$ cat config.mk
export PLATFORM = asap7
export DESIGN_NAME = imul_iter_param
export DESIGN_NICKNAME = d
export VERILOG_FILES = /design/src/rtl/imul_iter_param.sv
export SDC_FILE = /design/constraint.sdc
export NUM_CORES = 1
export LEC_CHECK = 0
export BUFFER_PORTS_ARGS = -buffer_cell BUFx2_ASAP7_75t_R
export CORE_AREA = 2.5 2.5 24.7 30.4
export CORNER = TC
export CTS_CLUSTER_DIAMETER = 20
export CTS_CLUSTER_SIZE = 24
export DETAILED_ROUTE_END_ITERATION = 16
export DIE_AREA = 0 0 27.2 32.9
export PLACE_DENSITY = 0.63
export SETUP_SLACK_MARGIN = 2.0
export SYNTH_ARGS = -nofsm -noshare
export SYNTH_HDL_FRONTEND = slang
export SYNTH_SLANG_ARGS = --single-unit
$ cat constraint.sdc
# times in ps, capacitances in fF
create_clock -name clk -period 1160 [get_ports clk]
set_clock_uncertainty 15 [all_clocks]
set_input_delay 116 -clock clk [delete_from_list [all_inputs] [get_ports clk]]
set_output_delay 116 -clock clk [all_outputs]
set_load 5 [all_outputs]
$ cat src/rtl/imul_iter_param.sv
// Iterative NBITS x NBITS multiplier (shift-add on magnitudes, sign fixed at the end) with val/rdy streams.
// Define IMUL_EARLY_TERM_EN to stop iterating once the remaining multiplier bits are all zero.
module imul_iter_param #(
    parameter int unsigned NBITS = 32
) (
    input  logic                 clk,
    input  logic                 reset,
    input  logic                 istream_val,
    output logic                 istream_rdy,
    input  logic [2*NBITS+1:0]   istream_msg,
    output logic                 ostream_val,
    input  logic                 ostream_rdy,
    output logic [NBITS-1:0]     ostream_msg
);
    localparam int unsigned W2    = 2 * NBITS;
    localparam int unsigned CNT_W = $clog2(NBITS);

    typedef enum logic [1:0] {IDLE, CALC, DONE} state_t;

    state_t             state_q, state_d;
    logic [W2-1:0]      a_q, a_d;
    logic [NBITS-1:0]   b_q, b_d;
    logic [W2-1:0]      prod_q, prod_d;
    logic [CNT_W-1:0]   cnt_q, cnt_d;
    logic [1:0]         op_q, op_d;
    logic               neg_q, neg_d;

    logic [1:0]         in_op;
    logic [NBITS-1:0]   in_a, in_b, a_mag, b_mag;
    logic               a_neg, b_neg, accept, last_iter;
    logic [W2-1:0]      res;

    // Request decode: signedness per op, then magnitudes of the operands
    assign in_op  = istream_msg[2*NBITS+1 -: 2];
    assign in_a   = istream_msg[2*NBITS-1 -: NBITS];
    assign in_b   = istream_msg[NBITS-1:0];
    assign a_neg  = ((in_op == 2'b01) || (in_op == 2'b10)) && in_a[NBITS-1];
    assign b_neg  = (in_op == 2'b01) && in_b[NBITS-1];
    assign a_mag  = a_neg ? (~in_a + NBITS'(1)) : in_a;
    assign b_mag  = b_neg ? (~in_b + NBITS'(1)) : in_b;
    assign accept = istream_val && istream_rdy;
    assign res    = neg_q ? (~prod_q + W2'(1)) : prod_q;

`ifdef IMUL_EARLY_TERM_EN
    assign last_iter = (cnt_q == CNT_W'(NBITS - 1)) || (b_q[NBITS-1:1] == '0);
`else
    assign last_iter = (cnt_q == CNT_W'(NBITS - 1));
`endif

    always_ff @(posedge clk or posedge reset) begin
        if (reset) begin
            state_q <= IDLE;
        end else begin
            state_q <= state_d;
        end
    end

    always_comb begin
        state_d = state_q;
        unique case (state_q)
            IDLE:    if (accept)      state_d = CALC;
            CALC:    if (last_iter)   state_d = DONE;
            DONE:    if (ostream_rdy) state_d = IDLE;
            default:                  state_d = IDLE;
        endcase
    end

    always_comb begin
        istream_rdy = 1'b0;
        ostream_val = 1'b0;
        ostream_msg = '0;
        unique case (state_q)
            IDLE: istream_rdy = ~reset;
            DONE: begin
                ostream_val = 1'b1;
                ostream_msg = (op_q == 2'b00) ? res[NBITS-1:0] : res[W2-1:NBITS];
            end
            default: ;
        endcase
    end

    // Datapath: load on accept, one shift-add step per CALC cycle
    always_comb begin
        a_d    = a_q;
        b_d    = b_q;
        prod_d = prod_q;
        cnt_d  = cnt_q;
        op_d   = op_q;
        neg_d  = neg_q;
        if ((state_q == IDLE) && accept) begin
            a_d    = W2'(a_mag);
            b_d    = b_mag;
            prod_d = '0;
            cnt_d  = '0;
            op_d   = in_op;
            neg_d  = a_neg ^ b_neg;
        end else if (state_q == CALC) begin
            if (b_q[0]) prod_d = prod_q + a_q;
            a_d   = a_q << 1;
            b_d   = b_q >> 1;
            cnt_d = cnt_q + CNT_W'(1);
        end
    end

    always_ff @(posedge clk or posedge reset) begin
        if (reset) begin
            a_q    <= '0;
            b_q    <= '0;
            prod_q <= '0;
            cnt_q  <= '0;
            op_q   <= '0;
            neg_q  <= 1'b0;
        end else begin
            a_q    <= a_d;
            b_q    <= b_d;
            prod_q <= prod_d;
            cnt_q  <= cnt_d;
            op_q   <= op_d;
            neg_q  <= neg_d;
        end
    end
endmodule
==> flow_metrics.env, run 1 <==
export IMPL_r2r_cells=9
export IMPL_yosysWarningCount=1
export IMPL_route_vias_total=21500
export IMPL_netlist_area_leader_share=0.237
export IMPL_leakage_nw=204
export IMPL_grt_use_total=0.0951
export IMPL_cts_max_level=4
export IMPL_ys_seq_elements=170
export IMPL_cpMostUsedCell="INVx1"
export IMPL_cts_resized=0
export IMPL_cts_sink_count=170
export IMPL_initial_core_util=0.447
export IMPL_io_buffer_count=103
export IMPL_die_x_um=27.2
export IMPL_critical_path_class="reg -> out"
export IMPL_clk_path_buf_depth=2
export IMPL_wirelength_mm=7.25
export IMPL_fin_crit_ps=727
export IMPL_synth_area_leaders="DFFASRHQNx1 (24%), AO21x1 (8.0%), XOR2x2 (6.5%), XNOR2x2 (6.4%), OA211x2 (5.7%)"
export IMPL_peakVddDrop_v=0.00225
export IMPL_outcome="finished clean"
export IMPL_tightest_slew_ps=282
export IMPL_grt_ovfl_total=0
export IMPL_dp_cells=2469
export IMPL_dp_hpwl_mm=5.67
export IMPL_drt_first_pass_iters=4
export IMPL_die_h_um=32.9
export IMPL_initialDrtViolationCount=579
export IMPL_crit_buf_inv=4
export IMPL_crit_required_ps=1029
export IMPL_synth_seq_area_share=0.237
export IMPL_dieArea_um2=895
export IMPL_crit_chain="INVx1, BUFx3, NAND2x1, INVx1, OA211x2, BUFx2"
export IMPL_grt_pass1_wl_mm=10.7
export IMPL_drv_cap=0
export IMPL_path_max_fanout=34
export IMPL_rsz0062_at_grt="false"
export IMPL_crit_arrival_ps=596
export IMPL_relSlewSlack=0.120
export IMPL_avgSynthCellArea_um2=0.126
export IMPL_p_per_area_nw_per_um2=8360
export IMPL_finalNonFillerCells=2501
export IMPL_crit_slowest_cell="DFFASRHQNx1"
export IMPL_fin_crit_sh=0.626
export IMPL_drive_gt1_frac=0.368
export IMPL_cts_setup_buffers=0
export IMPL_rows=102
export IMPL_yosysTopAreaCell="DFFASRHQNx1"
export IMPL_rrSetupSlack_ps=554
export IMPL_routabilityCongestion=0.613
export IMPL_grt_use_m2=0.210
export IMPL_cp_startpoint="state_q[1]$_DFFE_PP0P_"
export IMPL_grtUsagem4=0.0260
export IMPL_coreArea_um2=610
export IMPL_vias_per_cell=8.60
export IMPL_ctsRootBufferMaster="BUFx8"
export IMPL_synthArstFlopShare=1.00
export IMPL_tritoncts="built"
export IMPL_r2r_end="prod_q[58]$_DFFE_PP0P_"
export IMPL_hold_viol=0
export IMPL_crit_path_start_kind="flop"
export IMPL_cts_hold_buf=0
export IMPL_grt_max_degree=145
export IMPL_ys_flop_type="DFFASRHQNx1"
export IMPL_cp_top_family="buffers and inverters"
export IMPL_final_max_slew_viol_count=0
export IMPL_grt_busiest_layer="M2"
export IMPL_nets=2355
export IMPL_hp_class="in -> async"
export IMPL_grt_pass1_vias=18500
export IMPL_wl_per_cell_um=2.90
export IMPL_cts_reportedPaths_clkPinSlew_ps=16
export IMPL_ys_types=48
export IMPL_insertedDiodeCount=0
export IMPL_endpoint_kind="output port"
export IMPL_num_io_pins=104
export IMPL_drc_errors=0
export IMPL_cts_buffers=17
export IMPL_clock_latency_ps=88
export IMPL_max_freq_mhz=1380
export IMPL_gr_usage_m3=0.202
export IMPL_area_growth_pct=6.26
export IMPL_slowest_delay_ps=143
export IMPL_synth_cell_area_um2=272
export IMPL_final_antenna_net_count=0
export IMPL_setup_violations=0
export IMPL_syn_inst=2162
export IMPL_r2r_start="state_q[1]$_DFFE_PP0P_"
export IMPL_tns_ps=0
-- worst reg2reg max path: cells and delay by family (launching register included) --
kind            cells  stage delay (ps)
compound gates      1               14
buf+inv             4              268
flops               1              134
simple gates        4              161
-- cell type report --
class                   count  area, um2
fillers                  3208        320
multi-input cells        1686        189
flip-flops and latches    170       64.4
repair buffers            117       8.91
tie cells                 170       7.44
well taps                 204       5.95
inverters                 122       5.38
clock buffers              17       5.31
clock inverters            15       3.05
-- flip-flops by register name, indices dropped and copies added, names as in the netlist --
register,count
a_q,64
op_q,2
state_q,2
neg_q,1
cnt_q,5
prod_q,64
b_q,32
-- cells by family after synthesis --
| kind of cell | after synthesis | share of synthesized area |
|---|---|---|
| AOI/OAI and AO/OA | 766 | 0.318 |
| xor gates and xnor gates | 220 | 0.130 |
| adders and majority gates | 37 | 0.0181 |
| and+or+nand+nor | 663 | 0.228 |
| buffers and inverters | 305 | 0.0696 |
| other | 1 | 0.000161 |
| DFF | 170 | 0.237 |
-- how the worst max path moves through the flow --
stage | end | slack, ps | cells past startpoint
after CTS | ostream_msg[16] | 454 | 10
after global placement | ostream_msg[16] | 560 | 10
after global routing | ostream_msg[26] | 418 | 6
after floorplan | prod_q[20]$_DFFE_PP0P_ | 226 | 9
final | ostream_msg[26] | 433 | 6
after detailed placement | ostream_msg[16] | 553 | 10
-- synth_stat cells (5+ instances only) --
master,count
NOR3x1,8
AND5x1,18
OAI22x1,18
AO221x1,31
AO22x1,5
NAND3x1,9
AOI21x1,37
BUFx2,174
MAJx2,36
AOI22x1,11
AND4x1,92
OAI21x1,108
OA22x2,19
INVx1,122
OA21x2,108
BUFx3,5
AOI221x1,10
OR4x1,10
OA211x2,132
AO32x1,8
DFFASRHQNx1,170
OR2x2,53
NOR2x1,47
XOR2x2,110
NAND2x1,151
OR3x1,82
AO211x2,7
AO21x1,248
XNOR2x2,109
AND3x1,77
OA31x2,10
AOI211x1,8
OR5x1,11
AND2x2,101
-- through the flow --
stage                     worst slack (ps)  power, mW   util  hold slack (ps)  area [um2]
after floorplan                        226       2.03      -             41.9         280
after global placement                 560       2.19  0.461             43.7         281
after detailed placement               553       2.20  0.461             44.4         281
after CTS                              454       2.40  0.475             21.3         289
after global routing                   418       2.50  0.475             20.9         289
final                                  433       2.42  0.475             22.7         289
-- report_power, final --
group	switching [mW]	total, mW	internal [mW]
sequential	0.229	0.543	0.314
clock	0.0919	0.200	0.108
combinational	0.829	1.68	0.847
-- per-layer routing --
| metal | up-vias | wire length, um |
|---|---|---|
| M1 | 7862 | - |
| M2 | 12200 | 2600 |
| M3 | 1362 | 3730 |
| M4 | 125 | 739 |
| M5 | 0 | 180 |
| M6 | 0 | 0 |
| M7 | - | 0 |
-- layout by cell type, fill, tap and decap left out, types with 5 or more instances in the layout --
| cell | n |
|---|---|
| DFFASRHQNx1 | 170 |
| AOI211x1 | 8 |
| AND5x1 | 18 |
| AOI21x1 | 37 |
| INVx1 | 121 |
| AO32x1 | 8 |
| OR4x1 | 10 |
| OA21x2 | 108 |
| AO211x2 | 7 |
| MAJx2 | 36 |
| BUFx16f | 16 |
| NAND3x1 | 9 |
| AND2x2 | 101 |
| NOR2x1 | 47 |
| OA31x2 | 10 |
| OAI21x1 | 108 |
| AO22x1 | 5 |
| OR5x1 | 11 |
| BUFx2 | 103 |
| OAI22x1 | 18 |
| OA211x2 | 132 |
| OR2x2 | 53 |
| OA22x2 | 19 |
| NOR3x1 | 8 |
| AND3x1 | 77 |
| OR3x1 | 82 |
| AO221x1 | 31 |
| XOR2x2 | 110 |
| AOI221x1 | 10 |
| TIEHIx1 | 170 |
| BUFx3 | 12 |
| AND4x1 | 92 |
| AO21x1 | 248 |
| NAND2x1 | 151 |
| XNOR2x2 | 109 |
| AOI22x1 | 11 |
(Power assumes the default switching activity.)
==> run 2: changes to the inputs <==
clock period = 690 ps   (was 1160 ps; I/O delays follow)
==> run 2 against run 1 <==
Net effect: global-route usage about the same; highest routed layer unchanged; final cell count up 1.1%; final area rose by 0.36%; largest cell class unchanged; total power increased by 67%; count of clock-buffer cells in the layout up 2; non-clock buffer count is 28 higher; sequential power rose by 62%.
==> flow_metrics.env, run 2 (synthesis results as in run 1) <==
export IMPL_io_buffer_count=103
export IMPL_crit_required_ps=606
export IMPL_p_per_area_nw_per_um2=13900
export IMPL_power_mw=4.05
export IMPL_r2r_start="prod_q[0]$_DFFE_PP0P_"
export IMPL_initial_core_util=0.447
export IMPL_gr_usage_m3=0.202
export IMPL_grtUsagem4=0.0299
export IMPL_num_io_pins=104
export IMPL_die_x_um=27.2
export IMPL_grt_pass1_wl_mm=10.7
export IMPL_drive_gt1_frac=0.375
export IMPL_wl_m2_mm=2.59
export IMPL_tritoncts="built"
export IMPL_drc_errors=0
export IMPL_fin_crit_sh=0.950
export IMPL_path_max_fanout=10
export IMPL_leakage_nw=206
export IMPL_critical_path_class="reg -> out"
export IMPL_cts_resized=0
export IMPL_ctsRootBufferMaster="BUFx8"
export IMPL_coreArea_um2=610
export IMPL_wl_m4_um=752
export IMPL_cts_sink_count=170
export IMPL_worst_path_stages=10
export IMPL_reg_largest_list="a_q: 64 flops, prod_q: 64 flops, b_q: 32 flops"
export IMPL_dp_hpwl_mm=5.73
export IMPL_endpoint_kind="output port"
export IMPL_routabilityCongestion=0.632
export IMPL_crit_path_start_kind="flop"
export IMPL_m3_wirelength_mm=3.73
export IMPL_grt_busiest_layer="M2"
export IMPL_hold_viol=0
export IMPL_crit_buf_inv=1
export IMPL_initialDrtViolationCount=664
export IMPL_final_antenna_net_count=0
export IMPL_cts_max_level=4
export IMPL_r2r_cells=11
export IMPL_die_h_um=32.9
export IMPL_final_common_cell="AO21x1"
export IMPL_rows=102
export IMPL_outcome="finished clean"
export IMPL_vias_per_cell=8.53
export IMPL_cts_buffers=17
export IMPL_tightest_slew_ps=225
export IMPL_wl_per_cell_um=2.86
export IMPL_crit_path_end="ostream_msg[16]"
export IMPL_fin_crit_ps=655
export IMPL_crit_arrival_ps=571
export IMPL_area_growth_pct=6.65
export IMPL_hp_class="in -> reg"
export IMPL_grt_use_total=0.0952
export IMPL_final_max_slew_viol_count=0
export IMPL_cts_reportedPaths_clkPinSlew_ps=15
export IMPL_insertedDiodeCount=0
export IMPL_cp_startpoint="prod_q[0]$_DFFE_PP0P_"
export IMPL_slowest_delay_ps=94
export IMPL_route_vias_total=21600
export IMPL_rsz0062_at_grt="false"
export IMPL_grt_pass1_vias=18700
export IMPL_max_freq_mhz=1530
export IMPL_rrSetupSlack_ps=176
export IMPL_clk_path_buf_depth=2
export IMPL_cpMostUsedCell="AND5x2"
export IMPL_final_cell_mix="AO21x1 (248), DFFASRHQNx1 (170), TIEHIx1 (170), NAND2x1 (151), OA211x2 (132)"
export IMPL_peakVddDrop_v=0.00344
export IMPL_crit_chain="AND5x1, AND5x2, AND5x2, AND4x2, AO21x1, AND3x1, XNOR2x2, NAND2x1, OA211x2, BUFx2"
export IMPL_grt_max_degree=97
export IMPL_cts_setup_buffers=0
export IMPL_crit_slowest_cell="DFFASRHQNx1"
export IMPL_r2r_end="prod_q[40]$_DFFE_PP0P_"
export IMPL_clock_latency_ps=85
export IMPL_drv_cap=0
export IMPL_drt_first_pass_iters=4
export IMPL_cp_top_family="simple AND/OR/NAND/NOR gates"
export IMPL_grt_ovfl_total=0
export IMPL_nets=2383
export IMPL_relSlewSlack=0.296
export IMPL_grt_use_m2=0.206
export IMPL_setup_violations=0
export IMPL_dieArea_um2=895
export IMPL_tns_ps=0
export IMPL_wirelength_mm=7.24
[run 2: metrics by stage]
step / instance area, um2 / hold slack [ps] / setup slack, ps / instances / util
finish: 290 / 12.5 / 34.5 / 2528 / 0.476
floorplan: 280 / 41.9 / 82.3 / 2331 / -
detailed placement: 283 / 45.1 / 129 / 2487 / 0.463
global placement: 283 / 43.8 / 134 / 2487 / 0.463
global route: 290 / 7.92 / 19.6 / 2528 / 0.476
CTS: 290 / 5.21 / 30.7 / 2528 / 0.476
[run 2: report_power, final]
group          total (mW)  switching (mW)  internal [mW]  leakage [nW]
sequential          0.880           0.352          0.528          30.5
clock               0.317           0.137          0.179          10.1
combinational        2.85            1.42           1.43           165
total                4.05            1.91           2.14           206
[run 2: how the worst min path moves through the flow]
stage | startpoint | end | slack (ps) | cells after the start
detailed placement | b_q[31]$_DFFE_PP0P_ | b_q[31]$_DFFE_PP0P_ | 45 | 1
floorplan | b_q[29]$_DFFE_PP0P_ | b_q[29]$_DFFE_PP0P_ | 42 | 1
CTS | istream_msg[63] | neg_q$_DFFE_PP0P_ | 5 | 3
global placement | b_q[29]$_DFFE_PP0P_ | b_q[29]$_DFFE_PP0P_ | 44 | 1
global route | istream_msg[63] | neg_q$_DFFE_PP0P_ | 8 | 3
finish | istream_msg[63] | neg_q$_DFFE_PP0P_ | 13 | 3
[run 2: area by class of cell]
cell class                      instances  area [um2]
Clock buffer                           19        5.55
Sequential cell                       170        64.4
Timing Repair Buffer                  145        11.2
Multi-Input combinational cell       1686         189
Clock inverter                         12        1.53
Tie cell                              170        7.44
Fill cell                            3305         319
Tap cell                              204        5.95
Inverter                              122        5.39
[run 2: routing by layer]
layer | part of all wire | vias to the layer above
M1 | - | 7917
M2 | 0.36 | 12200
M3 | 0.51 | 1290
M4 | 0.10 | 110
M5 | 0.024 | 0
M6 | 0 | 0
M7 | 0 | -
[run 2: repair_timing]
| action | CTS | global route |
|---|---|---|
| hold endpoints to repair | 39 | 0 |
| hold buffers | 10 | 0 |
| setup endpoints to repair | 0 | 0 |
[run 2: tightest hold or removal path: stages]
cell and delay [ps]:
BUFx2 23, AO21x1 22, OAI22x1 9
==> run 3: changes to the inputs <==
CELL_PAD_IN_SITES_DETAIL_PLACEMENT = 2   (was default)
CELL_PAD_IN_SITES_GLOBAL_PLACEMENT = 2   (was default)
CORE_AREA = 2.5 2.5 25.4 31.3   (was 2.5 2.5 24.7 30.4)
DIE_AREA = 0 0 27.9 33.8   (was 0 0 27.2 32.9)
PLACE_DENSITY = 0.83   (was 0.63)
SKIP_CTS_REPAIR_TIMING = 1   (was default)
==> run 3 against run 2 <==
Net effect: wire length grew 15%; register-to-register slack worse by 11 ps; flip-flop and latch count unchanged; critical path depth did not move; global-route usage up 0.84 points; largest cell class unchanged; non-clock buffer count fell by 4.
==> flow_metrics.env, run 3 (synthesis results as in run 1) <==
export IMPL_grt_use_total=0.104
export IMPL_reg_largest_list="a_q: 64 flops, prod_q: 64 flops, b_q: 32 flops"
export IMPL_crit_path_end="ostream_msg[16]"
export IMPL_cts_buffers=17
export IMPL_grt_pass1_vias=20700
export IMPL_cp_startpoint="prod_q[0]$_DFFE_PP0P_"
export IMPL_crit_required_ps=606
export IMPL_fin_crit_ps=659
export IMPL_drive_gt1_frac=0.374
export IMPL_final_max_slew_viol_count=0
export IMPL_routabilityCongestion=0.605
export IMPL_r2r_end="prod_q[40]$_DFFE_PP0P_"
export IMPL_ctsRootBufferMaster="BUFx8"
export IMPL_drv_cap=0
export IMPL_endpoint_kind="output port"
export IMPL_path_max_fanout=10
export IMPL_outcome="finished clean"
export IMPL_initial_core_util=0.420
export IMPL_cts_sink_count=170
export IMPL_insertedDiodeCount=0
export IMPL_wl_per_cell_um=3.29
export IMPL_rsz0062_at_grt="false"
export IMPL_fin_crit_sh=0.955
export IMPL_grt_ovfl_total=0
export IMPL_wl_m4_um=641
export IMPL_drc_errors=0
export IMPL_cts_reportedPaths_clkPinSlew_ps=19
export IMPL_critical_path_class="reg -> out"
export IMPL_clock_latency_ps=88
export IMPL_leakage_nw=206
export IMPL_drt_first_pass_iters=4
export IMPL_vias_per_cell=8.70
export IMPL_nets=2379
export IMPL_final_common_cell="AO21x1"
export IMPL_setup_violations=0
export IMPL_filler_cell_count=4145
export IMPL_max_freq_mhz=1520
export IMPL_final_cell_mix="AO21x1 (248), DFFASRHQNx1 (170), TIEHIx1 (170), NAND2x1 (151), OA211x2 (132)"
export IMPL_dieArea_um2=943
export IMPL_relSlewSlack=0.115
export IMPL_cts_max_level=4
export IMPL_clk_path_buf_depth=2
export IMPL_r2r_cells=11
export IMPL_r2r_start="prod_q[0]$_DFFE_PP0P_"
export IMPL_hp_class="in -> reg"
export IMPL_grt_max_degree=108
export IMPL_initialDrtViolationCount=513
export IMPL_rows=105
export IMPL_wl_m2_mm=2.93
export IMPL_area_growth_pct=7.08
export IMPL_tritoncts="built"
export IMPL_crit_path_start_kind="flop"
export IMPL_hold_viol=0
export IMPL_final_antenna_net_count=0
export IMPL_tightest_slew_ps=283
export IMPL_peakVddDrop_v=0.00392
export IMPL_m3_wirelength_mm=4.55
export IMPL_power_mw=4.14
export IMPL_tns_ps=0
export IMPL_io_buffer_count=103
export IMPL_die_x_um=27.9
export IMPL_rrSetupSlack_ps=165
export IMPL_grt_pass1_wl_mm=12.2
export IMPL_die_h_um=33.8
export IMPL_postLayoutCellArea_um2=292
export IMPL_route_vias_total=22000
export IMPL_dp_hpwl_mm=6.50
export IMPL_wirelength_mm=8.32
export IMPL_final_util=0.450
export IMPL_crit_arrival_ps=575
export IMPL_place_area_um2=282
export IMPL_coreArea_um2=648
export IMPL_num_io_pins=104
export IMPL_p_per_area_nw_per_um2=14200
==> run 3: cell types whose count changed in the layout (fill, tap and decap cells not counted) <==
cell,previous run,this run
BUFx2,114,112
INVx3,5,1
BUFx8,2,1
CKINVDCx8,0,1
BUFx3,29,26
CKINVDCx10,0,1
INVx6,2,1
CKINVDCx6p67,0,2
BUFx10,0,1
INVx8,0,3
==> run 3: metrics by stage <==
stage                     instances  hold WS (ps)  worst slack (ps)
after floorplan                2331          41.9              82.3
after global placement         2490          43.7               136
after detailed placement       2490          45.5               129
after CTS                      2522         -33.5              31.6
after global routing           2531        -0.342              12.2
final                          2531         0.713              31.0
==> run 3: where the power goes <==
part | leakage (nW) | switching, mW | internal, mW
combinational | 165 | 1.48 | 1.43
sequential | 30.5 | 0.359 | 0.527
clock | 11.0 | 0.155 | 0.186
total | 206 | 1.99 | 2.14
==> run 3: worst min path at each step <==
| stage | startpoint | end | depth (start not counted) |
|---|---|---|---|
| floorplan | b_q[29]$_DFFE_PP0P_ | b_q[29]$_DFFE_PP0P_ | 1 |
| global placement | b_q[29]$_DFFE_PP0P_ | b_q[29]$_DFFE_PP0P_ | 1 |
| detailed placement | b_q[29]$_DFFE_PP0P_ | b_q[29]$_DFFE_PP0P_ | 1 |
| CTS | reset | a_q[0]$_DFFE_PP0P_ | 2 |
| global route | reset | a_q[0]$_DFFE_PP0P_ | 4 |
| finish | istream_msg[30] | b_q[31]$_DFFE_PP0P_ | 3 |
==> run 3: layout make-up <==
type                            instances  area, um2  area share
Sequential cell                       170       64.4       0.221
Inverter                              122       5.39      0.0185
Multi-Input combinational cell       1686        189       0.648
Tie cell                              170       7.44      0.0255
Tap cell                              210       6.12      0.0210
Clock buffer                           18       5.51      0.0189
Clock inverter                         14       2.93      0.0101
Timing Repair Buffer                  141       10.9      0.0373
==> run 3: routing by layer <==
| metal | track usage | share of wire |
|---|---|---|
| M6 | 0 | 0 |
| M3 | 0.236 | 0.55 |
| M7 | 0 | 0 |
| M2 | 0.213 | 0.35 |
| M5 | 0.0218 | 0.023 |
| M4 | 0.0248 | 0.077 |
==> run 3: worst max-delay path, cell delays in order, from the launching register on <==
cell         delay (ps)
DFFASRHQNx1          95
AND5x1               61
AND5x2               55
AND5x2               53
AND4x2               52
AO21x1               28
AND3x1               30
XNOR2x2              37
NAND2x1              10
OA211x2              30
BUFx2                29
